This design was run with a modified .lib file in place of the original IHP SG13G2 PDK's. Gate delays, capacitances and power were changed (see the excerpt below), so these are not the results of the original IHP SG13G2. The PDK's .lef, .gds and wire RC files are unchanged.

===== src/rtl/addsub_sched_if.sv =====
// Bundles the request channels, the shared addsub operand/result wires and
// the tagged response channel of the addsub scheduler.
interface addsub_sched_if #(
    parameter int WIDTH = 4,
    parameter int N     = 2,
    parameter int IDW   = $clog2(N)
) ();
    logic [N-1:0]       REQ_VALID;
    logic [N-1:0]       REQ_READY;
    logic [N*WIDTH-1:0] REQ_A;
    logic [N*WIDTH-1:0] REQ_B;
    logic [N-1:0]       REQ_SUB;

    logic [WIDTH-1:0]   AS_A;
    logic [WIDTH-1:0]   AS_B;
    logic               AS_SUB;
    logic [WIDTH-1:0]   AS_S;
    logic               AS_COUT;

    logic               RSP_VALID;
    logic               RSP_READY;
    logic [IDW-1:0]     RSP_ID;
    logic [WIDTH-1:0]   RSP_S;
    logic               RSP_COUT;

    // Scheduler side
    modport master (
        input  REQ_VALID, REQ_A, REQ_B, REQ_SUB, AS_S, AS_COUT, RSP_READY,
        output REQ_READY, AS_A, AS_B, AS_SUB, RSP_VALID, RSP_ID, RSP_S, RSP_COUT
    );

    // Requesters, consumer and the shared addsub
    modport slave (
        output REQ_VALID, REQ_A, REQ_B, REQ_SUB, AS_S, AS_COUT, RSP_READY,
        input  REQ_READY, AS_A, AS_B, AS_SUB, RSP_VALID, RSP_ID, RSP_S, RSP_COUT
    );
endinterface


===== src/rtl/addsub_sched.sv =====
// Round-robin scheduler sharing one combinational addsub between N requesters;
// one transaction at a time: grant (IDLE) -> compute (EXEC) -> respond (RESP).
module addsub_sched #(
    parameter int WIDTH = 4,
    parameter int N     = 2,
    parameter int IDW   = $clog2(N)
) (
    input  logic           CLK,
    input  logic           RST_N,
    addsub_sched_if.master bus
);
    typedef enum logic [1:0] {IDLE, EXEC, RESP} state_t;

    state_t           state_reg, state_next;
    logic [IDW-1:0]   ptr_reg, ptr_next;
    logic [IDW-1:0]   id_reg, id_next;
    logic [WIDTH-1:0] a_reg, a_next;
    logic [WIDTH-1:0] b_reg, b_next;
    logic             sub_reg, sub_next;
    logic [WIDTH-1:0] s_reg, s_next;
    logic             cout_reg, cout_next;
    logic             rsp_valid_reg, rsp_valid_next;

    logic [WIDTH-1:0] req_a [N];
    logic [WIDTH-1:0] req_b [N];

    generate
        for (genvar gi = 0; gi < N; gi++) begin : g_unpack
            assign req_a[gi] = bus.REQ_A[gi*WIDTH +: WIDTH];
            assign req_b[gi] = bus.REQ_B[gi*WIDTH +: WIDTH];
        end
    endgenerate

    // Search upward from ptr_reg with wrap-around; first valid requester wins.
    logic           grant_found;
    logic [IDW-1:0] grant_id;
    logic [IDW:0]   rr_sum;
    logic [IDW-1:0] rr_idx;

    always_comb begin
        grant_found = 1'b0;
        grant_id    = '0;
        rr_sum      = '0;
        rr_idx      = '0;
        for (int k = 0; k < N; k++) begin
            rr_sum = {1'b0, ptr_reg} + (IDW+1)'(k);
            if (rr_sum >= (IDW+1)'(N))
                rr_sum = rr_sum - (IDW+1)'(N);
            rr_idx = rr_sum[IDW-1:0];
            if (!grant_found && bus.REQ_VALID[rr_idx]) begin
                grant_found = 1'b1;
                grant_id    = rr_idx;
            end
        end
    end

    always_comb begin
        state_next     = state_reg;
        ptr_next       = ptr_reg;
        id_next        = id_reg;
        a_next         = a_reg;
        b_next         = b_reg;
        sub_next       = sub_reg;
        s_next         = s_reg;
        cout_next      = cout_reg;
        rsp_valid_next = rsp_valid_reg;
        bus.REQ_READY  = '0;
        case (state_reg)
            IDLE: begin
                if (grant_found) begin
                    // Gated so no grant is ever shown while reset is held.
                    bus.REQ_READY[grant_id] = RST_N;
                    a_next     = req_a[grant_id];
                    b_next     = req_b[grant_id];
                    sub_next   = bus.REQ_SUB[grant_id];
                    id_next    = grant_id;
                    ptr_next   = (grant_id == IDW'(N-1)) ? '0 : grant_id + 1'b1;
                    state_next = EXEC;
                end
            end
            EXEC: begin
                s_next         = bus.AS_S;
                cout_next      = bus.AS_COUT;
                rsp_valid_next = 1'b1;
                state_next     = RESP;
            end
            RESP: begin
                if (bus.RSP_READY) begin
                    rsp_valid_next = 1'b0;
                    state_next     = IDLE;
                end
            end
            default: state_next = IDLE;
        endcase
    end

    always_ff @(posedge CLK or negedge RST_N) begin
        if (!RST_N) begin
            state_reg     <= IDLE;
            ptr_reg       <= '0;
            id_reg        <= '0;
            a_reg         <= '0;
            b_reg         <= '0;
            sub_reg       <= 1'b0;
            s_reg         <= '0;
            cout_reg      <= 1'b0;
            rsp_valid_reg <= 1'b0;
        end else begin
            state_reg     <= state_next;
            ptr_reg       <= ptr_next;
            id_reg        <= id_next;
            a_reg         <= a_next;
            b_reg         <= b_next;
            sub_reg       <= sub_next;
            s_reg         <= s_next;
            cout_reg      <= cout_next;
            rsp_valid_reg <= rsp_valid_next;
        end
    end

    assign bus.AS_A      = a_reg;
    assign bus.AS_B      = b_reg;
    assign bus.AS_SUB    = sub_reg;
    assign bus.RSP_VALID = rsp_valid_reg;
    assign bus.RSP_ID    = id_reg;
    assign bus.RSP_S     = s_reg;
    assign bus.RSP_COUT  = cout_reg;
endmodule


===== src/flat_wrapper.sv =====
// flat-port wrapper written by rule: the top's interface ports become plain ports
module addsub_sched_flat 
#(
    parameter int WIDTH = 4,
    parameter int N     = 2,
    parameter int IDW   = $clog2(N)
)
  (CLK, RST_N, bus_REQ_VALID, bus_REQ_A, bus_REQ_B, bus_REQ_SUB, bus_AS_S, bus_AS_COUT, bus_RSP_READY, bus_REQ_READY, bus_AS_A, bus_AS_B, bus_AS_SUB, bus_RSP_VALID, bus_RSP_ID, bus_RSP_S, bus_RSP_COUT);
  addsub_sched_if #(.WIDTH(WIDTH), .N(N), .IDW(IDW)) bus_i ();
  input  logic CLK;
  input  logic RST_N;
  input wire logic [$bits(bus_i.REQ_VALID)-1:0] bus_REQ_VALID;
  input wire logic [$bits(bus_i.REQ_A)-1:0] bus_REQ_A;
  input wire logic [$bits(bus_i.REQ_B)-1:0] bus_REQ_B;
  input wire logic [$bits(bus_i.REQ_SUB)-1:0] bus_REQ_SUB;
  input wire logic [$bits(bus_i.AS_S)-1:0] bus_AS_S;
  input wire logic [$bits(bus_i.AS_COUT)-1:0] bus_AS_COUT;
  input wire logic [$bits(bus_i.RSP_READY)-1:0] bus_RSP_READY;
  output wire logic [$bits(bus_i.REQ_READY)-1:0] bus_REQ_READY;
  output wire logic [$bits(bus_i.AS_A)-1:0] bus_AS_A;
  output wire logic [$bits(bus_i.AS_B)-1:0] bus_AS_B;
  output wire logic [$bits(bus_i.AS_SUB)-1:0] bus_AS_SUB;
  output wire logic [$bits(bus_i.RSP_VALID)-1:0] bus_RSP_VALID;
  output wire logic [$bits(bus_i.RSP_ID)-1:0] bus_RSP_ID;
  output wire logic [$bits(bus_i.RSP_S)-1:0] bus_RSP_S;
  output wire logic [$bits(bus_i.RSP_COUT)-1:0] bus_RSP_COUT;
  assign bus_i.REQ_VALID = bus_REQ_VALID;
  assign bus_i.REQ_A = bus_REQ_A;
  assign bus_i.REQ_B = bus_REQ_B;
  assign bus_i.REQ_SUB = bus_REQ_SUB;
  assign bus_i.AS_S = bus_AS_S;
  assign bus_i.AS_COUT = bus_AS_COUT;
  assign bus_i.RSP_READY = bus_RSP_READY;
  assign bus_REQ_READY = bus_i.REQ_READY;
  assign bus_AS_A = bus_i.AS_A;
  assign bus_AS_B = bus_i.AS_B;
  assign bus_AS_SUB = bus_i.AS_SUB;
  assign bus_RSP_VALID = bus_i.RSP_VALID;
  assign bus_RSP_ID = bus_i.RSP_ID;
  assign bus_RSP_S = bus_i.RSP_S;
  assign bus_RSP_COUT = bus_i.RSP_COUT;
  addsub_sched #(.WIDTH(WIDTH), .N(N), .IDW(IDW)) u_core (.CLK(CLK), .RST_N(RST_N), .bus(bus_i));
endmodule

===== config.mk =====
export PLATFORM = ihp-sg13g2
export DESIGN_NAME = addsub_sched_flat
export DESIGN_NICKNAME = d
export VERILOG_FILES = /design/src/rtl/addsub_sched_if.sv /design/src/rtl/addsub_sched.sv /design/src/flat_wrapper.sv
export SDC_FILE = /design/constraint.sdc
export NUM_CORES = 1
export LEC_CHECK = 0
export BUFFER_PORTS_ARGS = -buffer_cell sg13g2_buf_4
export CAP_MARGIN = 10
export CORE_AREA = 20 20 83 86
export CTS_CLUSTER_DIAMETER = 100
export CTS_CLUSTER_SIZE = 7
export DETAILED_ROUTE_END_ITERATION = 8
export DIE_AREA = 0 0 103 106
export LIB_FILES = /design/modified/sg13g2_stdcell_typ_1p20V_25C.lib
export PLACE_DENSITY = 0.75
export SLEW_MARGIN = 10
export SYNTH_ARGS = -nofsm -noshare
export SYNTH_HDL_FRONTEND = slang
export SYNTH_SLANG_ARGS = --single-unit

===== constraint.sdc =====
create_clock -name CLK -period 2.1 [get_ports CLK]
set_input_delay 0.105 -clock CLK [delete_from_list [all_inputs] [get_ports CLK]]
set_output_delay 0.105 -clock CLK [all_outputs]
set_load 0.05 [all_outputs]

===== ihp-sg13g2_excerpts/config.mk =====
# Some lines of ihp-sg13g2/config.mk
# The design's config.mk overrides what is set with ?=.
export DONT_USE_CELLS += \
sg13g2_lgcp_1 \
sg13g2_sighold \
sg13g2_slgcp_1 \
sg13g2_dfrbp_2
export IO_PLACER_V ?= Metal2
export IO_PLACER_H ?= Metal3
export CORE_MARGIN ?= 17.5
export PLACE_DENSITY ?= 0.65
export MIN_ROUTING_LAYER    ?= Metal2
export MAX_ROUTING_LAYER    ?= Metal5

===== ihp-sg13g2_excerpts/tech.lef =====
# Some lines of ihp-sg13g2/lef/sg13g2_tech.lef
LAYER Metal2
  TYPE ROUTING ;
  DIRECTION VERTICAL ;
  PITCH 0.48 ;
  WIDTH 0.20 ;
END Metal2
LAYER Metal3
  TYPE ROUTING ;
  DIRECTION HORIZONTAL ;
  PITCH 0.42 ;
  WIDTH 0.20 ;
END Metal3
LAYER Metal4
  TYPE ROUTING ;
  DIRECTION VERTICAL ;
  PITCH 0.48 ;
  WIDTH 0.20 ;
END Metal4
LAYER Metal5
  TYPE ROUTING ;
  DIRECTION HORIZONTAL ;
  PITCH 0.42 ;
  WIDTH 0.20 ;
END Metal5
# Some lines of ihp-sg13g2/lef/sg13g2_stdcell.lef
SITE CoreSite
  CLASS CORE ;
  SIZE 0.48 BY 3.78 ;
END CoreSite

===== ihp-sg13g2_excerpts/setRC.tcl =====
# Some lines of ihp-sg13g2/setRC.tcl
# Resistance in kohm and capacitance in pF, per um of wire. Final timing uses extracted values instead.
set_layer_rc -layer Metal2 -resistance 2.53519E-03 -capacitance 1.69121E-04
set_layer_rc -layer Metal3 -resistance 1.54329E-03 -capacitance 1.82832E-04
set_layer_rc -layer Metal4 -resistance 6.31424E-04 -capacitance 1.66454E-04
set_layer_rc -layer Metal5 -resistance 6.84051E-04 -capacitance 8.57431E-05
set_wire_rc -signal -resistance 2.07259E-03 -capacitance 1.73072E-04
set_wire_rc -clock -resistance 2.48603E-03 -capacitance 1.44812E-04

===== ihp-sg13g2_excerpts/modified/cells.lib =====
/* modified .lib: these are not the original PDK's values */
/* Excerpt of the modified library that the flow read. Cells: for some kinds of gate, the type with
   the most instances after synthesis of the first run. Some cells of the worst setup path after
   synthesis of the first run are included. Some of that path's arcs have their delay table, with
   only the index points near the path's slews and loads. The other tables are samples, cut to their
   first index points. Other cells, attributes and tables are omitted. */
/* /design/modified/sg13g2_stdcell_typ_1p20V_25C.lib (modified) */
library (sg13g2_stdcell_typ_1p20V_25C) {
  delay_model : table_lookup;
  capacitive_load_unit (1,pf);
  leakage_power_unit : "1pW";
  time_unit : "1ns";
  voltage_unit : "1V";
  nom_voltage : 1.2;
  power_lut_template (POWER_7x7ds1) {
    variable_1 : input_transition_time;
    variable_2 : total_output_net_capacitance;
  }
  lu_table_template (TIMING_DELAY_7x7ds1) {
    variable_1 : input_net_transition;
    variable_2 : total_output_net_capacitance;
  }
  power_lut_template (passive_POWER_7x1ds1) {
    variable_1 : input_transition_time;
  }
  cell (sg13g2_a21oi_1) {
    area : 9.072;
    cell_leakage_power : 81.2787;
    pin (Y) {
      direction : "output";
      function : "!((A1*A2)+B1)";
      timing () {
        related_pin : "A1";
        timing_sense : negative_unate;
        timing_type : combinational;
        cell_rise (TIMING_DELAY_7x7ds1) {
          index_1 ("0.0186, 0.0966");
          index_2 ("0.001, 0.0234");
          values ( \
            "0.0408119, 0.155472", \
            "0.0632036, 0.183711" \
          );
        }
      }
    }
    pin (A1) {
      direction : "input";
      capacitance : 0.00388796;
      rise_capacitance : 0.00385184;
      fall_capacitance : 0.00392408;
    }
    pin (A2) {
      direction : "input";
      capacitance : 0.00393384;
      rise_capacitance : 0.00399361;
      fall_capacitance : 0.00387408;
    }
    pin (B1) {
      direction : "input";
      capacitance : 0.00371299;
      rise_capacitance : 0.00380395;
      fall_capacitance : 0.00362205;
    }
  }
  cell (sg13g2_and2_1) {
    area : 9.072;
    pin (X) {
      direction : "output";
      function : "(A*B)";
      timing () {
        related_pin : "B";
        timing_sense : positive_unate;
        timing_type : combinational;
        cell_rise (TIMING_DELAY_7x7ds1) {
          index_1 ("0.0186, 0.0966");
          index_2 ("0.039, 0.0648, 0.108");
          values ( \
            "0.1668, 0.231971, 0.340843", \
            "0.195705, 0.260902, 0.369914" \
          );
        }
      }
    }
    pin (A) {
      direction : "input";
      capacitance : 0.00246628;
      rise_capacitance : 0.00246804;
      fall_capacitance : 0.00246452;
    }
    pin (B) {
      direction : "input";
      capacitance : 0.00246004;
      rise_capacitance : 0.00251181;
      fall_capacitance : 0.00240826;
    }
  }
  cell (sg13g2_and3_1) {
    area : 12.7008;
    pin (X) {
      direction : "output";
      function : "(A*B*C)";
      timing () {
        related_pin : "C";
        timing_sense : positive_unate;
        timing_type : combinational;
        cell_rise (TIMING_DELAY_7x7ds1) {
          index_1 ("0.0186, 0.0966, 0.174");
          index_2 ("0.001, 0.0234, 0.039");
          values ( \
            "0.0936991, 0.162275, 0.202411", \
            "0.12012, 0.18929, 0.229337", \
            "0.139029, 0.209526, 0.249802" \
          );
        }
      }
    }
    pin (A) {
      direction : "input";
      capacitance : 0.00245965;
      rise_capacitance : 0.00245274;
      fall_capacitance : 0.00246655;
    }
    pin (B) {
      direction : "input";
      capacitance : 0.00243898;
      rise_capacitance : 0.00247983;
      fall_capacitance : 0.00239812;
    }
    pin (C) {
      direction : "input";
      capacitance : 0.00244681;
      rise_capacitance : 0.00249931;
      fall_capacitance : 0.0023943;
    }
  }
  cell (sg13g2_and4_1) {
    area : 14.5152;
    cell_leakage_power : 153.428;
    pin (X) {
      direction : "output";
      function : "(A*B*C*D)";
    }
    pin (A) {
      direction : "input";
      capacitance : 0.00229868;
      rise_capacitance : 0.00228571;
      fall_capacitance : 0.00231165;
    }
    pin (B) {
      direction : "input";
      capacitance : 0.00242092;
      rise_capacitance : 0.00245435;
      fall_capacitance : 0.00238747;
    }
    pin (C) {
      direction : "input";
      capacitance : 0.00241645;
      rise_capacitance : 0.00245892;
      fall_capacitance : 0.00237399;
    }
    pin (D) {
      direction : "input";
      capacitance : 0.00242418;
      rise_capacitance : 0.0024758;
      fall_capacitance : 0.00237254;
    }
  }
  cell (sg13g2_buf_2) {
    area : 9.072;
    cell_leakage_power : 141.605;
    pin (X) {
      direction : "output";
      function : "A";
      timing () {
        related_pin : "A";
        timing_sense : positive_unate;
        timing_type : combinational;
        cell_rise (TIMING_DELAY_7x7ds1) {
          index_1 ("0.0186, 0.0966");
          index_2 ("0.001, 0.0468, 0.078");
          values ( \
            "0.0667213, 0.15018, 0.202261", \
            "0.111275, 0.19602, 0.248044" \
          );
        }
      }
    }
    pin (A) {
      direction : "input";
      capacitance : 0.0031955;
      rise_capacitance : 0.00324886;
      fall_capacitance : 0.00314213;
    }
  }
  cell (sg13g2_dfrbpq_1) {
    area : 48.9888;
    cell_leakage_power : 730.038;
    pin (Q) {
      direction : "output";
      function : "IQ";
      timing () {
        related_pin : "CLK";
        timing_sense : non_unate;
        timing_type : rising_edge;
        cell_rise (TIMING_DELAY_7x7ds1) {
          index_1 ("0.0186, 0.0966, 0.174");
          index_2 ("0.001, 0.0234");
          values ( \
            "0.173506, 0.245927", \
            "0.21521, 0.288269", \
            "0.243703, 0.316628" \
          );
        }
      }
    }
    pin (CLK) {
      direction : "input";
      capacitance : 0.00362828;
      rise_capacitance : 0.00388985;
      fall_capacitance : 0.00332312;
      internal_power () {
        rise_power (passive_POWER_7x1ds1) {
          index_1 ("0.0186, 0.0966");
          values ( \
            "0.0128143, 0.0123662" \
          );
        }
      }
    }
    pin (D) {
      direction : "input";
      capacitance : 0.0018597;
      rise_capacitance : 0.00184648;
      fall_capacitance : 0.00187293;
    }
    pin (RESET_B) {
      direction : "input";
      capacitance : 0.00666352;
      rise_capacitance : 0.00667653;
      fall_capacitance : 0.00665268;
    }
    ff (IQ,IQN) {
      clear : "RESET_B'";
      clocked_on : "CLK";
      next_state : "D";
    }
  }
  cell (sg13g2_inv_1) {
    area : 5.4432;
    cell_leakage_power : 54.1828;
    pin (Y) {
      direction : "output";
      function : "!(A)";
      timing () {
        related_pin : "A";
        timing_sense : negative_unate;
        timing_type : combinational;
        cell_rise (TIMING_DELAY_7x7ds1) {
          index_1 ("0.0186, 0.0966, 0.174");
          index_2 ("0.001, 0.0234");
          values ( \
            "0.0232381, 0.0959335", \
            "0.0450117, 0.143938", \
            "0.055889, 0.181964" \
          );
        }
      }
    }
    pin (A) {
      direction : "input";
      capacitance : 0.00255203;
      rise_capacitance : 0.00259809;
      fall_capacitance : 0.00250598;
    }
  }
  cell (sg13g2_mux2_1) {
    area : 18.144;
    cell_leakage_power : 344.875;
    pin (X) {
      direction : "output";
      function : "(!S*A0)+(S*A1)";
      timing () {
        related_pin : "A0";
        timing_sense : positive_unate;
        timing_type : combinational;
        cell_rise (TIMING_DELAY_7x7ds1) {
          index_1 ("0.0186, 0.0966");
          index_2 ("0.001, 0.0234");
          values ( \
            "0.0972031, 0.184091", \
            "0.140898, 0.228195" \
          );
        }
      }
      internal_power () {
        related_pin : "S";
        rise_power (POWER_7x7ds1) {
          index_1 ("0.0186, 0.0966, 0.174");
          index_2 ("0.001, 0.0234, 0.039");
          values ( \
            "0.0129798, 0.013524, 0.0135634", \
            "0.0128492, 0.0133658, 0.0134493", \
            "0.0128045, 0.01322, 0.0133081" \
          );
        }
      }
    }
    pin (A0) {
      direction : "input";
      capacitance : 0.00297519;
      rise_capacitance : 0.00302062;
      fall_capacitance : 0.00292975;
    }
    pin (A1) {
      direction : "input";
      capacitance : 0.00308653;
      rise_capacitance : 0.00313178;
      fall_capacitance : 0.00304128;
    }
    pin (S) {
      direction : "input";
      capacitance : 0.00540383;
      rise_capacitance : 0.00545335;
      fall_capacitance : 0.00535431;
    }
  }
  cell (sg13g2_nand2b_1) {
    area : 9.072;
    pin (Y) {
      direction : "output";
      function : "!(!A_N*B)";
      timing () {
        related_pin : "A_N";
        timing_sense : positive_unate;
        timing_type : combinational;
        cell_rise (TIMING_DELAY_7x7ds1) {
          index_1 ("0.0186, 0.0966");
          index_2 ("0.001, 0.0234");
          values ( \
            "0.0526108, 0.118739", \
            "0.0862955, 0.153" \
          );
        }
      }
    }
    pin (A_N) {
      direction : "input";
      capacitance : 0.00192827;
      rise_capacitance : 0.00195401;
      fall_capacitance : 0.00190254;
    }
    pin (B) {
      direction : "input";
      capacitance : 0.00260182;
      rise_capacitance : 0.00270359;
      fall_capacitance : 0.00250005;
    }
  }
  cell (sg13g2_nand4_1) {
    area : 10.8864;
    cell_leakage_power : 109.886;
    pin (Y) {
      direction : "output";
      function : "!(A*B*C*D)";
      internal_power () {
        related_pin : "D";
        rise_power (POWER_7x7ds1) {
          index_1 ("0.0186, 0.0966, 0.174");
          index_2 ("0.001, 0.0234");
          values ( \
            "0.00327004, 0.00321751", \
            "0.00298675, 0.00310095", \
            "0.00301846, 0.00302297" \
          );
        }
      }
    }
    pin (A) {
      direction : "input";
      capacitance : 0.00246909;
      rise_capacitance : 0.00249612;
      fall_capacitance : 0.00244204;
    }
    pin (B) {
      direction : "input";
      capacitance : 0.00258889;
      rise_capacitance : 0.002672;
      fall_capacitance : 0.00250577;
    }
    pin (C) {
      direction : "input";
      capacitance : 0.002605;
      rise_capacitance : 0.00269904;
      fall_capacitance : 0.00251096;
    }
    pin (D) {
      direction : "input";
      capacitance : 0.00257943;
      rise_capacitance : 0.00268429;
      fall_capacitance : 0.00247458;
    }
  }
  cell (sg13g2_nor2_2) {
    area : 10.8864;
    cell_leakage_power : 194.057;
    pin (Y) {
      direction : "output";
      function : "!(A+B)";
      timing () {
        related_pin : "A";
        timing_sense : negative_unate;
        timing_type : combinational;
        cell_rise (TIMING_DELAY_7x7ds1) {
          index_1 ("0.0186, 0.0966, 0.174");
          index_2 ("0.001, 0.0234");
          values ( \
            "0.0323036, 0.0870865", \
            "0.051437, 0.112256", \
            "0.0611641, 0.131799" \
          );
        }
      }
    }
    pin (A) {
      direction : "input";
      capacitance : 0.00597742;
      rise_capacitance : 0.00593033;
      fall_capacitance : 0.00602451;
    }
    pin (B) {
      direction : "input";
      capacitance : 0.00577245;
      rise_capacitance : 0.00592365;
      fall_capacitance : 0.00562124;
    }
  }
  cell (sg13g2_o21ai_1) {
    area : 9.072;
    cell_leakage_power : 143.103;
    pin (Y) {
      direction : "output";
      function : "!((A1+A2)*B1)";
      timing () {
        related_pin : "A1";
        timing_sense : negative_unate;
        timing_type : combinational;
        cell_rise (TIMING_DELAY_7x7ds1) {
          index_1 ("0.0186, 0.0966");
          index_2 ("0.001, 0.0234");
          values ( \
            "0.0775361, 0.259407", \
            "0.110604, 0.296997" \
          );
        }
      }
    }
    pin (A1) {
      direction : "input";
      capacitance : 0.00360756;
      rise_capacitance : 0.00370667;
      fall_capacitance : 0.00350844;
    }
    pin (A2) {
      direction : "input";
      capacitance : 0.00357444;
      rise_capacitance : 0.00377447;
      fall_capacitance : 0.00337442;
    }
    pin (B1) {
      direction : "input";
      capacitance : 0.0034343;
      rise_capacitance : 0.00353059;
      fall_capacitance : 0.00333801;
    }
  }
  cell (sg13g2_or2_1) {
    area : 9.072;
    cell_leakage_power : 94.2139;
    pin (X) {
      direction : "output";
      function : "(A+B)";
      timing () {
        related_pin : "A";
        timing_sense : positive_unate;
        timing_type : combinational;
        cell_rise (TIMING_DELAY_7x7ds1) {
          index_1 ("0.0186, 0.0966, 0.174");
          index_2 ("0.001, 0.0234");
          values ( \
            "0.0614397, 0.133352", \
            "0.101948, 0.174431", \
            "0.128072, 0.201502" \
          );
        }
      }
    }
    pin (A) {
      direction : "input";
      capacitance : 0.00246875;
      rise_capacitance : 0.0024593;
      fall_capacitance : 0.00247819;
    }
    pin (B) {
      direction : "input";
      capacitance : 0.00229712;
      rise_capacitance : 0.00234896;
      fall_capacitance : 0.00224527;
    }
  }
}

(results with the modified .lib)
# Yosys cells after proc, flatten, opt, wreduce, memory -nomap -nowiden

Index checks and enable logic that the tools add are counted.

Output and inout port bits: 18
Logic and storage cells: 62
Bits of input ports: 28
Register bits after elaboration: 19

Bitwise gates (word level): 2
Reduce and logical (&&, ||, !) cells: 8
Add/sub/neg operators: 4
Equal/unequal tests: 4
Magnitude comparators: 7
Muxes and demuxes: 28

Operators with widths:

| kind                                                               | number |
|---|---|
| two-way mux 4 bit                                                  | 6 |
| two-way mux 1 bit                                                  | 15 |
| two-way mux 2 bit                                                  | 4 |
| < comparator 1 x 2 -> 1 bit (second input constant)                | 3 |
| case mux 2 bit (3 select lines)                                    | 1 |
| AND reduction 2 bit                                                | 3 |
| greater-or-equal comparator 2 bit (second input constant)          | 2 |
| adder 1 x 1 -> 2 bit (second input constant)                       | 1 |
| bitwise AND 2 bit                                                  | 1 |
| equality test 2 x 1 -> 1 bit (second input constant)               | 1 |
| equality test 2 bit (second input constant)                        | 1 |
| greater-or-equal comparator 1 x 2 -> 1 bit (second input constant) | 1 |
| logical AND 1 bit                                                  | 2 |
| zero test 2 bit                                                    | 1 |
| != test 2 x 1 -> 1 bit (second input constant)                     | 1 |
| != test 2 bit (second input constant)                              | 1 |
| NOT 1 -> 2 bit                                                     | 1 |
| case mux 1 bit (2 select lines)                                    | 1 |
| nonzero test 2 bit                                                 | 1 |
| subtractor 1 bit (second input constant)                           | 2 |
| adder 1 bit (second input constant)                                | 1 |
| demux 1 bit (select 1 bit)                                         | 1 |
| greater-or-equal comparator 1 bit (second input constant)          | 1 |
| zero test 1 bit                                                    | 1 |

# Depth between registers and ports, before layout

Gate-level depths: netlist of the first run.

Depth in word-level cells: 15
Depth in mapped cells: 4
Gate-level depth less buffers: 3

# Worst setup path before layout of the first run

Ideal clock, no wire load.

Path kind: flip-flop to output port
From: reg u_core.ptr_reg
To: out bus_REQ_READY[1]
Setup slack: 1.273 ns
Arrival time: 0.722 ns
Buffers on the path: 1
Stages on the path, launching flop included: 5
Cells stage by stage: dfrbpq_1 -> nand2b_1 -> buf_2 -> and3_1 -> and2_1

Longest elaborated chain between the ends: 15

Ends and longest elaborated chain:

| item                                                                                                          | line                                   | RTL |
|---|---|---|
| start, declared                                                                                               | addsub_sched.sv:15                     | `logic [IDW-1:0] ptr_reg, ptr_next;` |
| start signal, assigned                                                                                        | addsub_sched.sv:110                    | `ptr_reg <= ptr_next;` |
| greater-or-equal comparator 1 x 2 -> 1 bit / subtractor 1 bit (equally long branches)                         | addsub_sched.sv:47, addsub_sched.sv:48 |  |
| two-way mux 1 bit                                                                                             | addsub_sched.sv:47                     | `if (rr_sum >= (IDW+1)'(N))` |
| two-way mux 1 bit (implied by the code) (2 in a row)                                                          | addsub_sched.sv:50                     | `if (!grant_found && bus.REQ_VALID[rr_idx]) begin` |
| two-way mux 1 bit                                                                                             | addsub_sched.sv:50                     |  |
| zero test 1 bit                                                                                               | addsub_sched.sv:50                     |  |
| logical AND 1 bit                                                                                             | addsub_sched.sv:50                     |  |
| two-way mux 1 bit                                                                                             | addsub_sched.sv:50                     |  |
| < comparator 1 x 2 -> 1 bit (implied by the code) / greater-or-equal comparator 1 bit (equally long branches) | addsub_sched.sv:72                     | `bus.REQ_READY[grant_id] = RST_N;` |
| logical AND 1 bit (implied by the code)                                                                       | addsub_sched.sv:72                     |  |
| two-way mux 1 bit (implied by the code)                                                                       | addsub_sched.sv:72                     |  |
| demux 1 bit (select 1 bit)                                                                                    | addsub_sched.sv:72                     |  |
| bitwise AND 2 bit (no line)                                                                                   | n/a                                    |  |
| two-way mux 2 bit *                                                                                           | addsub_sched.sv:70                     | `if (grant_found) begin` |
| two-way mux 2 bit *                                                                                           | addsub_sched.sv:68                     | `case (state_reg)` |
| end, declared                                                                                                 | flat_wrapper.sv:19                     | `output wire logic [$bits(bus_i.REQ_READY)-1:0] bus_REQ_READY;` |

Mark *: on every way between the ends. The rest lies on a longest branch, timed or not. The select of a mux whose other input is x is not followed.

# Worst setup path after layout of the first run

From: reg u_core.state_reg[1]
To: out bus_REQ_READY[1]

Longest elaborated chain between the ends: 2

Ends and longest elaborated chain:

| item                   | line                | RTL |
|---|---|---|
| start, declared        | addsub_sched.sv:14  | `state_t state_reg, state_next;` |
| start signal, assigned | addsub_sched.sv:109 | `state_reg <= state_next;` |
| zero test 2 bit        | addsub_sched.sv:68  |  |
| two-way mux 2 bit      | addsub_sched.sv:68  |  |

No other way between the ends.

# Use of the excerpt's cells after synthesis of the first run

Instances and area:

| cell type       | number | area of all instances (µm²) |
|---|---|---|
| dfrbpq_1        | 19     | 930.8 |
| nand4_1         | 18     | 196.0 |
| o21ai_1         | 9      | 81.6 |
| mux2_1          | 5      | 90.7 |
| inv_1           | 4      | 21.8 |
| a21oi_1         | 3      | 27.2 |
| buf_2           | 3      | 27.2 |
| nor2_2          | 2      | 21.8 |
| or2_1           | 2      | 18.1 |
| and4_1          | 1      | 14.5 |
| and3_1          | 1      | 12.7 |
| and2_1          | 1      | 9.1 |
| nand2b_1        | 1      | 9.1 |
| other types (8) | 18     | 174.2 |
| total           | 87     | 1634.8 |

# Worst setup path after synthesis of the first run, arc by arc

Ideal clock, no wire load.

Path kind: flip-flop to output port
Clock arrival at the launching flip-flop: 0.0000 ns

Arc by arc:

| cell type | arc      | edge in and out | input transition (ns) | load capacitance (pF) | cell delay (ns) |
|---|---|---|---|---|---|
| dfrbpq_1  | CLK to Q | rise to rise    | 0.0000                | 0.0072                | 0.1836 |
| nand2b_1  | A_N to Y | rise to rise    | 0.0455                | 0.0032                | 0.0709 |
| buf_2     | A to X   | rise to rise    | 0.0271                | 0.0267                | 0.1184 |
| and3_1    | C to X   | rise to rise    | 0.0774                | 0.0098                | 0.1407 |
| and2_1    | B to X   | rise to rise    | 0.0546                | 0.0500                | 0.2079 |

Arrival time: 0.7216 ns
Required time: 1.9950 ns
Setup slack: 1.2734 ns

(results with the modified .lib)
==> results of run 1 <==
## power by group through the flow
stage	clock network (mW)	logic [mW]	registers (mW)
floorplan	0	0.327	1.16
global placement	0	0.933	0.933
detailed placement	0	0.947	0.941
CTS	0.190	0.949	0.928
global route	0.207	0.989	0.940
finish	0.187	0.940	0.926
## worst min-delay path: stages
cell,delay [ns]
buf_4,0.07
nand4_1,0.04
nand3_1,0.06
## stage by stage
step | instance area, µm² | setup slack, ns | instances
after floorplan | 1630 | 1.27 | 87
after global placement | 2310 | 0.980 | 137
after detailed placement | 2310 | 0.908 | 137
after CTS | 2370 | 0.610 | 143
after global routing | 2370 | 0.502 | 143
final | 2370 | 0.605 | 143
## worst paths after layout
path	from	end	slack, ns	cells past startpoint
worst max-delay path	u_core.state_reg[1]$_DFFE_PN0P_	bus_REQ_READY[1]	0.60	6
worst min-delay path	bus_REQ_B[5]	u_core.bus.AS_B[1]$_DFFE_PN0P_	0.06	3
worst max register to register	u_core.state_reg[1]$_DFFE_PN0P_	u_core.bus.AS_B[0]$_DFFE_PN0P_	1.00	5
worst min register to register	u_core.ptr_reg$_DFFE_PN0P_	u_core.ptr_reg$_DFFE_PN0P_	0.35	2
max in group asynchronous	RST_N	u_core.bus.AS_B[2]$_DFFE_PN0P_	1.59	2
min in group asynchronous	RST_N	u_core.ptr_reg$_DFFE_PN0P_	0.10	1
## cell usage in the layout, fill, tap and decap left out, types with 2 or more instances in the layout
cell / synthesis / layout
mux2_1: 5 / 5
nand2_1: 2 / 2
buf_2: 3 / 6
inv_1: 4 / 4
a21oi_1: 3 / 3
nand3_1: 9 / 9
nand4_1: 18 / 18
nor2_2: 2 / 2
o21ai_1: 9 / 9
buf_4: 1 / 45
buf_1: 2 / 11
or2_1: 2 / 2
dfrbpq_1: 19 / 19
## kinds of logic after synthesis
logic type,count (synthesis),synth area share
buf+inv,10,0.0477
simple gates,40,0.253
compound gates,13,0.0744
flops,19,0.569
mux,5,0.0555
## Yosys cell counts (all sizes together)
| cell type | count | area, µm² |
|---|---|---|
| dfrbpq | 19 | 931 |
| nand4 | 18 | 196 |
| nand3 | 9 | 81.6 |
| o21ai | 9 | 81.6 |
| buf | 6 | 56.2 |
| mux2 | 5 | 90.7 |
| inv | 4 | 21.8 |
| a21oi | 3 | 27.2 |
| nand2 | 2 | 14.5 |
| nand2b | 2 | 23.6 |
| nor2 | 2 | 21.8 |
| or2 | 2 | 18.1 |
| a21o | 1 | 12.7 |
| and2 | 1 | 9.07 |
| and3 | 1 | 12.7 |
| and4 | 1 | 14.5 |
| nor2b | 1 | 12.7 |
| nor3 | 1 | 9.07 |
## routing by layer
layer	part of all wire	GRT usage	routed length [µm]
Metal2	0.60	0.168	2540
Metal3	0.38	0.0724	1610
Metal4	0.013	0	55
Metal5	0.0057	0	24
## final cells by class
cell class / instances / area [µm²] / share of cell area
multi-input combinational: 58 / 626 / 0.265
clock buffer: 6 / 54.4 / 0.0230
inverter: 4 / 21.8 / 0.00920
sequential: 19 / 931 / 0.393
timing repair buffer: 56 / 733 / 0.310
==> metrics.md, run 1 <==
| Metric | Value |
|---|---|
| Gate Count Post-Synth | `87` |
| Clock sinks | `19` |
| Max-Cap Viols | `0` |
| Insertion delay to the later sink of the worst-skew pair | `0.25 ns` |
| P_sw | `637 µW` |
| Register bit total from synthesis | `19` |
| CP arrival | `1.39 ns` |
| Vias per inst | `6.08` |
| Vias | `869` |
| Outcome | `finished clean` |
| Final Power | `2.05 mW` |
| Die width | `103 µm` |
| Layout fillers | `186` |
| Buffers on Ports | `45` |
| Antenna viol nets, final | `0` |
| CP delay by family, top | `buffers and inverters` |
| Initial antenna violation count | `0` |
| Largest net degree at the start of global routing | `9` |
| Period minus WS final | `1.50 ns` |
| Io pins | `46` |
| Post-CTS Repair Setup Buffers | `0` |
| Hold crit path type | `input pin to flop` |
| Layout cell share with drive strength beyond 1 | `0.385` |
| Final setup viols | `0` |
| Hpwl dp | `3550 µm` |
| Fin util | `0.627` |
| Crit-path cells | `nor2_2 -> buf_1 -> buf_1 -> and3_1 -> and2_1 -> buf_4` |
| Distinct cells, synth | `21` |
| Vias in the first global route | `890` |
| Unrepaired setup endpoints after global routing | `no` |
| DRC viols | `0` |
| Nature of the critical path endpoint | `output port` |
| Post-Route WL | `4230 µm` |
| CTS H-tree depth | `2` |
| Period utilization | `0.712` |
| DRC violation total after the first TritonRoute iteration | `83` |
| Full die area | `10900 µm²` |
| Most frequent CP cell | `buf_1` |
| CP Max Fanout | `8` |
| Post-Syn Area per Cell | `18.8 µm²` |
| Clock Path Buffers | `2` |
| Cell Int Power | `1.42 mW` |
| Sequential area share after synthesis | `0.569` |
| CTS tree | `done` |
| Post-cts resize count | `0` |
| Clock share of power | `0.091` |
| Antenna fix cells | `0` |
| Final hold slack | `0.0565 ns` |
| Initial DRT Pass Iterations | `4` |
| Mapped Area | `1630 µm²` |
| CP required | `2.00 ns` |
| Reg clk slew, reported paths | `0.08 ns` |
| Ys Warns | `1` |
| WS Path Type | `flop to output port` |
| GP Congestion | `0.516` |
| WL per Instance | `29.6 µm` |
| Final hold viol count | `0` |
| Buf/Inv on CP | `3` |
| Core Box Area | `3770 µm²` |
| Hold_buf cts | `0` |
| Grt ovf | `0` |
| Cts bufs inserted | `5` |
| First-pass GRT wire length | `6350 µm` |
| Initial Util | `0.433` |
| Max stage delay on crit path | `0.27 ns` |
| PD cells | `868 nW/µm²` |
| Worst-Margin Slew | `0.309 ns` |
| Die boundary height | `106 µm` |
| Final net count | `172` |
| P_leak | `124 nW` |
| Worst path slowest cell | `dfrbpq_1` |
| Sw Ratio | `0.310` |
| CTS root buffer | `buf_2` |
| Clock skew | `0.0112 ns` |
| Max-slew violation count | `0` |
| Tap cells | `0` |
| Flop pwr share | `0.451` |
| VDD IR max | `8.06 mV` |
| Crit start category | `flop` |
| Net Count, Synth | `115` |
| F_max | `0.669 GHz` |
| Normalized max-slew margin | `0.877` |
| Comb pwr share | `0.458` |
| All-Layer GR Usage | `0.0564` |
| Max-fanout violation count | `0` |
| Post-route setup TNS | `0 ns` |
| Area Overhead vs Synth | `44.7%` |
| Site row count | `16` |
(Power assumes the default switching activity.)
==> run 2, diff against run 1 <==
--- a/config.mk
+++ b/config.mk
@@ -7,13 +7,13 @@
 export LEC_CHECK = 0
 export BUFFER_PORTS_ARGS = -buffer_cell sg13g2_buf_4
 export CAP_MARGIN = 10
-export CORE_AREA = 20 20 83 86
+export CORE_MARGIN = 20
+export CORE_UTILIZATION = 42
 export CTS_CLUSTER_DIAMETER = 100
 export CTS_CLUSTER_SIZE = 7
 export DETAILED_ROUTE_END_ITERATION = 8
-export DIE_AREA = 0 0 103 106
 export LIB_FILES = /design/modified/sg13g2_stdcell_typ_1p20V_25C.lib
-export PLACE_DENSITY = 0.75
+export PLACE_DENSITY = 0.79
 export SLEW_MARGIN = 10
 export SYNTH_ARGS = -nofsm -noshare
 export SYNTH_HDL_FRONTEND = slang
==> constraint.sdc (replaced) <==
create_clock -name CLK -period 1.2 [get_ports CLK]
set_input_delay 0.06 -clock CLK [delete_from_list [all_inputs] [get_ports CLK]]
set_output_delay 0.06 -clock CLK [all_outputs]
set_load 0.05 [all_outputs]
(results with the modified .lib)
==> run 2 against run 1 <==
  * Non-clock buffer count increased by 6
  * Critical path depth decreased by 2
  * Register-to-register slack got worse by 0.90 ns
  * Clock skew decreased by 0.0015 ns
  * First-iteration DRC count decreased by 46%
  * Die area decreased by 4.0%
  * Final area increased by 5.4%
  * Sequential share of layout area decreased by 1.9 points
  * Critical path type unchanged
  * Largest power group unchanged
==> metrics.md, run 2 (synthesized netlist as in run 1, its figures left out) <==
| Metric | Value |
|---|---|
| Full die area | `10500 µm² (was 10900 µm²)` |
| Final net count | `178 (was 172)` |
| Site row count | `15 (was 16)` |
| Unrepaired setup endpoints after global routing | `no (unchanged)` |
| Crit start category | `flop (unchanged)` |
| Reg-to-Reg End | `u_core.bus.AS_A[2]$_DFFE_PN0P_ (was u_core.bus.AS_B[0]$_DFFE_PN0P_)` |
| R2r setup slk | `0.1 ns (was 1.00 ns)` |
| Io pins | `46 (unchanged)` |
| Initial antenna violation count | `0 (unchanged)` |
| Hold crit path type | `input pin to flop (unchanged)` |
| Post-Route WL | `4330 µm (was 4230 µm)` |
| DRC viols | `0 (unchanged)` |
| FF-to-FF Start | `u_core.state_reg[1]$_DFFE_PN0P_ (unchanged)` |
| Area of placed instances | `2330 µm² (was 2310 µm²)` |
| Reg2Reg Depth | `5 (unchanged)` |
| Worst-Margin Slew | `0.256 ns (was 0.309 ns)` |
| Core Box Area | `3510 µm² (was 3770 µm²)` |
| Buf/Inv on CP | `2 (was 3)` |
| Layout fillers | `157 (was 186)` |
| All-Layer GR Usage | `0.0598 (was 0.0564)` |
| CTS root buffer | `buf_2 (unchanged)` |
| HP Start | `bus_REQ_B[4] (was bus_REQ_B[5])` |
| Normalized max-slew margin | `0.898 (was 0.877)` |
| WS Path Type | `flop to output port (unchanged)` |
| Fin util | `0.710 (was 0.627)` |
| Top layer reached by signal wires | `Metal4 (was Metal5)` |
| Final setup viols | `0 (unchanged)` |
| Nature of the critical path endpoint | `output port (unchanged)` |
| Layout cell share with drive strength beyond 1 | `0.403 (was 0.385)` |
| Largest net degree at the start of global routing | `9 (unchanged)` |
| Buffers on Ports | `45 (unchanged)` |
| CP Max Fanout | `8 (unchanged)` |
| Metal2 WL | `2550 µm (was 2540 µm)` |
| Final Power | `3.70 mW (was 2.05 mW)` |
| CTS tree | `done (unchanged)` |
| Hpwl dp | `3470 µm (was 3550 µm)` |
| Clock Path Buffers | `2 (unchanged)` |
| P_leak | `95.9 nW (was 124 nW)` |
| F_max | `0.908 GHz` |
| Max-fanout violation count | `0 (unchanged)` |
| Clock skew | `0.00973 ns (was 0.0112 ns)` |
| CP arrival | `1.04 ns (was 1.39 ns)` |
| Outcome | `finished clean (unchanged)` |
| WL per Instance | `29.1 µm (was 29.6 µm)` |
| Die boundary height | `102 µm (was 106 µm)` |
| Insertion delay to the later sink of the worst-skew pair | `0.25 ns (about the same)` |
| Antenna viol nets, final | `0 (unchanged)` |
| Clock sinks | `19 (unchanged)` |
| Max-Cap Viols | `0 (unchanged)` |
| Crit-path cells | `nor2_2 -> buf_8 -> and4_1 -> buf_4 (was nor2_2 -> buf_1 -> buf_1 -> and3_1 -> and2_1 -> buf_4)` |
| WHS Endpoint | `u_core.bus.AS_B[0]$_DFFE_PN0P_ (was u_core.bus.AS_B[1]$_DFFE_PN0P_)` |
| VDD IR max | `10.2 mV (was 8.06 mV)` |
| Initial Util | `0.466 (was 0.433)` |
| Die width | `102 µm (was 103 µm)` |
| Max-slew violation count | `0 (unchanged)` |
| Period utilization | `0.918` |
| Tap cells | `0 (unchanged)` |
| Max stage delay on crit path | `0.26 ns (was 0.27 ns)` |
| Area Overhead vs Synth | `52.5% (was 44.7%)` |
| Commonest non-fill, non-tap cell in the layout | `buf_4 (unchanged)` |
| Post-route insts no fill | `149 (was 143)` |
| Grt ovf | `0 (unchanged)` |
| PD cells | `1490 nW/µm² (was 868 nW/µm²)` |
| Metal4 Routed Length | `115 µm (was 55 µm)` |
| GP Congestion | `0.533 (was 0.516)` |
| Vias per inst | `6.03 (was 6.08)` |
| Period minus WS final | `1.10 ns` |
| Final hold viol count | `0 (unchanged)` |
| Post-route setup TNS | `0 ns (unchanged)` |
| Vias | `899 (was 869)` |
| CP required | `1.14 ns (was 2.00 ns)` |
| Vias in the first global route | `947 (was 890)` |
| Antenna fix cells | `0 (unchanged)` |
| Reg clk slew, reported paths | `0.09 ns (was 0.08 ns)` |
| Cts bufs inserted | `5 (unchanged)` |
| CP delay by family, top | `buffers and inverters (unchanged)` |
| Worst path slowest cell | `dfrbpq_2 (was dfrbpq_1)` |
| Placed Instances | `136 (was 137)` |
| DRC violation total after the first TritonRoute iteration | `45 (was 83)` |
| First-pass GRT wire length | `6750 µm (was 6350 µm)` |
| Metal3 wire length | `1670 µm (was 1610 µm)` |
| Fin area | `2490 µm² (was 2370 µm²)` |
| Initial DRT Pass Iterations | `4 (unchanged)` |
| Hold path cells | `3 (unchanged)` |
| CTS H-tree depth | `2 (unchanged)` |
| Commonest non-fill, non-tap cells in the layout | `buf_4 (46), nand4_1 (18), dfrbpq_1 (17), o21ai_1 (9), nand3_1 (9) (was buf_4 (45), dfrbpq_1 (19), nand4_1 (18), buf_1 (11))` |
-- run 2: changes by cell type in the layout (fill, tap and decap cells not counted), sizes merged --
cell	delta
dlygate4sd3	+6
-- run 2: cell type report --
| cell class | count | area, µm² | share of cell area |
|---|---|---|---|
| Clock buffer | 6 | 54.4 | 0.0218 |
| Inverter | 4 | 21.8 | 0.00873 |
| Multi-Input combinational cell | 58 | 626 | 0.251 |
| Sequential cell | 19 | 934 | 0.375 |
| Timing Repair Buffer | 62 | 856 | 0.344 |
-- run 2: per-layer routing --
| layer | global-route usage | vias to the layer above |
|---|---|---|
| Metal3 | 0.0852 | 18 |
| Metal4 | 0 | 0 |
| Metal5 | 0 | - |
| Metal2 | 0.165 | 418 |
| Metal1 | - | 463 |
-- run 2: power by group --
group / internal (mW) / switching [mW]
combinational: 0.907 / 0.836
sequential: 1.49 / 0.145
clock: 0.166 / 0.159
-- run 2: worst max-delay path by stage --
stage                                          end                       startpoint  depth (start not counted)
CTS                               bus_REQ_READY[0]  u_core.state_reg[1]$_DFFE_PN0P_                          4
finish                            bus_REQ_READY[0]  u_core.state_reg[1]$_DFFE_PN0P_                          4
detailed placement  u_core.bus.AS_A[3]$_DFFE_PN0P_  u_core.state_reg[1]$_DFFE_PN0P_                          4
floorplan           u_core.bus.AS_A[0]$_DFFE_PN0P_  u_core.state_reg[1]$_DFFE_PN0P_                          4
global placement    u_core.bus.AS_A[3]$_DFFE_PN0P_  u_core.state_reg[1]$_DFFE_PN0P_                          4
global route        u_core.bus.AS_B[0]$_DFFE_PN0P_  u_core.state_reg[1]$_DFFE_PN0P_                          5
-- run 2: through the flow --
stage,hold WS [ns],setup WS [ns]
after global placement,0.275,0.252
after floorplan,0.168,0.413
after CTS,0.00134,0.0438
after global routing,0.00408,0.0106
final,0.00628,0.0990
after detailed placement,0.277,0.198
-- run 2: worst min-delay path: stages --
cell,delay [ns]
buf_4,0.07
nand4_1,0.04
nand3_1,0.06
-- run 2: timing repair --
action                                  in CTS  in global routing
pin swaps                                    1                  0
setup buffers                                1                  0
hold endpoints to repair                     0                  5
endpoints found under the setup margin       1                  2
cloned                                       0                  0
resized for setup                            0                  3
hold buffers                                 0                  6
==> run 3, diff against run 2 <==
--- a/config.mk
+++ b/config.mk
@@ -5,15 +5,16 @@
 export SDC_FILE = /design/constraint.sdc
 export NUM_CORES = 1
 export LEC_CHECK = 0
-export BUFFER_PORTS_ARGS = -buffer_cell sg13g2_buf_4
 export CAP_MARGIN = 10
-export CORE_MARGIN = 20
-export CORE_UTILIZATION = 42
+export CORE_AREA = 20 20 83 86
 export CTS_CLUSTER_DIAMETER = 100
 export CTS_CLUSTER_SIZE = 7
 export DETAILED_ROUTE_END_ITERATION = 8
+export DIE_AREA = 0 0 103 106
+export DONT_BUFFER_PORTS = 1
 export LIB_FILES = /design/modified/sg13g2_stdcell_typ_1p20V_25C.lib
-export PLACE_DENSITY = 0.79
+export PLACE_DENSITY = 0.64
+export REMOVE_ABC_BUFFERS = 1
 export SLEW_MARGIN = 10
 export SYNTH_ARGS = -nofsm -noshare
 export SYNTH_HDL_FRONTEND = slang
(results with the modified .lib)
==> run 3 against run 2 <==
  * Sequential power increased by 26%
  * Final area fell by 13%
  * Sequential share of layout area grew 5.3 points
==> metrics.md, run 3 (synthesized netlist as in run 1, its figures left out) <==
| Metric | Value |
|---|---|
| F_max | `0.896 GHz (was 0.908 GHz)` |
| Unrepaired setup endpoints after global routing | `yes (was no)` |
| Post-Route WL | `4310 µm (was 4330 µm)` |
| Vias | `824 (was 899)` |
| Tap cells | `0 (unchanged)` |
| Die boundary height | `106 µm (was 102 µm)` |
| CP Max Fanout | `7 (was 8)` |
| CP required | `1.14 ns (about the same)` |
| Area of the multi-input gates | `628 µm² (was 626 µm²)` |
| Final net count | `155 (was 178)` |
| Clock sinks | `19 (unchanged)` |
| Clock skew | `0.0125 ns (was 0.00973 ns)` |
| CTS tree | `done (unchanged)` |
| R2r setup slk | `0.19 ns (was 0.1 ns)` |
| Cts bufs inserted | `5 (unchanged)` |
| Max-Cap Viols | `0 (unchanged)` |
| DRC viols | `0 (unchanged)` |
| Final hold viol count | `0 (unchanged)` |
| Largest net degree at the start of global routing | `20 (was 9)` |
| PD cells | `1450 nW/µm² (was 1490 nW/µm²)` |
| All-Layer GR Usage | `0.0565 (was 0.0598)` |
| Insertion delay to the later sink of the worst-skew pair | `0.25 ns (about the same)` |
| Site row count | `16 (was 15)` |
| Grt ovf | `0 (unchanged)` |
| Post-CTS Repair Setup Buffers | `0 (was 1)` |
| Placed Instances | `88 (was 136)` |
| Vias in the first global route | `827 (was 947)` |
| Max-slew violation count | `0 (unchanged)` |
| Sequential cell area | `933 µm² (was 934 µm²)` |
| Buffers on Ports | `0 (was 45)` |
| WL per Instance | `34.2 µm (was 29.1 µm)` |
| Initial antenna violation count | `0 (unchanged)` |
| Layout cell share with drive strength beyond 1 | `0.119 (was 0.403)` |
| Post-route insts no fill | `126 (was 149)` |
| Period minus WS final | `1.12 ns (was 1.10 ns)` |
| Commonest non-fill, non-tap cells in the layout | `dlygate4sd3_1 (28), nand4_1 (18), dfrbpq_1 (18) (was buf_4 (46), nand4_1 (18), dfrbpq_1 (17), o21ai_1 (9), nand3_1 (9))` |
| Die width | `103 µm (was 102 µm)` |
| Io pins | `46 (unchanged)` |
| CTS root buffer | `buf_2 (unchanged)` |
| Crit start category | `flop (unchanged)` |
| Layout fillers | `199 (was 157)` |
| Hold path cells | `3 (unchanged)` |
| Commonest non-fill, non-tap cell in the layout | `dlygate4sd3_1 (was buf_4)` |
| Worst-Margin Slew | `0.304 ns (was 0.256 ns)` |
| Antenna fix cells | `0 (unchanged)` |
| CP arrival | `1.06 ns (was 1.04 ns)` |
| WS Path Type | `flop to output port (unchanged)` |
| Reg-to-Reg End | `u_core.bus.AS_B[2]$_DFFE_PN0P_ (was u_core.bus.AS_A[2]$_DFFE_PN0P_)` |
| FF-to-FF Start | `u_core.state_reg[0]$_DFFE_PN0P_ (was u_core.state_reg[1]$_DFFE_PN0P_)` |
| Hold crit path type | `input pin to flop (unchanged)` |
| Normalized max-slew margin | `0.879 (was 0.898)` |
| Final Power | `3.16 mW (was 3.70 mW)` |
| Core Box Area | `3770 µm² (was 3510 µm²)` |
| Area Overhead vs Synth | `33.3% (was 52.5%)` |
| Hpwl dp | `3010 µm (was 3470 µm)` |
| Pre-CTS setup slack | `0.197 ns (was 0.198 ns)` |
| Max-fanout violation count | `0 (unchanged)` |
| Reg clk slew, reported paths | `0.09 ns (about the same)` |
| First-pass GRT wire length | `6260 µm (was 6750 µm)` |
| Nature of the critical path endpoint | `output port (unchanged)` |
| CTS H-tree depth | `2 (unchanged)` |
| Clock Path Buffers | `2 (unchanged)` |
| HP Start | `bus_REQ_VALID[1] (was bus_REQ_B[4])` |
| Full die area | `10900 µm² (was 10500 µm²)` |
| Final worst slack | `0.0834 ns (was 0.0990 ns)` |
| Reg2Reg Depth | `4 (was 5)` |
| Initial Util | `0.433 (was 0.466)` |
| Vias per inst | `6.54 (was 6.03)` |
| VDD IR max | `7.86 mV (was 10.2 mV)` |
| Outcome | `finished clean (unchanged)` |
| Antenna viol nets, final | `0 (unchanged)` |
| P_leak | `137 nW (was 95.9 nW)` |
| Final setup viols | `0 (unchanged)` |
| Period utilization | `0.930 (was 0.918)` |
| Initial DRT Pass Iterations | `4 (unchanged)` |
| GP Congestion | `0.528 (was 0.533)` |
| WHS Endpoint | `u_core.bus.AS_B[0]$_DFFE_PN0P_ (unchanged)` |
| DRC violation total after the first TritonRoute iteration | `52 (was 45)` |
-- run 3: worst max-delay path by stage --
stage	start	endpoint	slack, ns
2_1_floorplan	u_core.state_reg[1]$_DFFE_PN0P_	bus_REQ_READY[1]	0.35
3_3_place_gp	u_core.state_reg[1]$_DFFE_PN0P_	u_core.bus.AS_SUB$_DFFE_PN0P_	0.24
3_5_place_dp	u_core.state_reg[1]$_DFFE_PN0P_	u_core.bus.AS_B[2]$_DFFE_PN0P_	0.20
4_1_cts	u_core.state_reg[1]$_DFFE_PN0P_	bus_REQ_READY[0]	0.01
5_1_grt	u_core.state_reg[0]$_DFFE_PN0P_	bus_REQ_READY[0]	-0.002
6_report	u_core.state_reg[0]$_DFFE_PN0P_	bus_REQ_READY[0]	0.08
-- run 3: repair_timing --
action,CTS,global route
hold buffers,27,1
pin swaps,1,0
setup endpoints to repair,1,10
hold endpoints to repair,36,1
gates resized for setup,1,4
-- run 3: cell type report --
class	instances	area share
Multi-Input combinational cell	58	0.288
Inverter	4	0.00999
Clock buffer	6	0.0250
Timing Repair Buffer	39	0.249
Sequential cell	19	0.428
-- run 3: layer usage --
layer | part of all wire | routed length, µm | vias to the layer above | global-route usage
Metal5 | 0 | 0 | - | 0
Metal4 | 0.064 | 278 | 0 | 0.0110
Metal3 | 0.38 | 1630 | 33 | 0.0744
Metal2 | 0.56 | 2400 | 374 | 0.155
Metal1 | - | - | 417 | -
-- run 3: worst max-delay path: stages, from the launching register on --
cell and delay [ns]:
dfrbpq_1 0.26, nor2_2 0.13, buf_2 0.17, and4_2 0.25
-- run 3: report_power, final --
part / internal [mW] / total [mW] / switching, mW
sequential: 1.49 / 2.06 / 0.577
clock: 0.166 / 0.332 / 0.166
combinational: 0.438 / 0.760 / 0.323
total: 2.09 / 3.16 / 1.07
-- run 3: through the flow --
step | setup TNS, ns | hold slack [ns] | util | area (µm²)
final | 0 | 0.0210 | 0.577 | 2180
after global routing | -0.00185 | 0.0214 | 0.577 | 2180
after CTS | 0 | 0.00164 | 0.563 | 2130
after detailed placement | 0 | 0.187 | 0.432 | 1630
after global placement | 0 | 0.185 | 0.432 | 1630
after floorplan | 0 | 0.168 | - | 1580
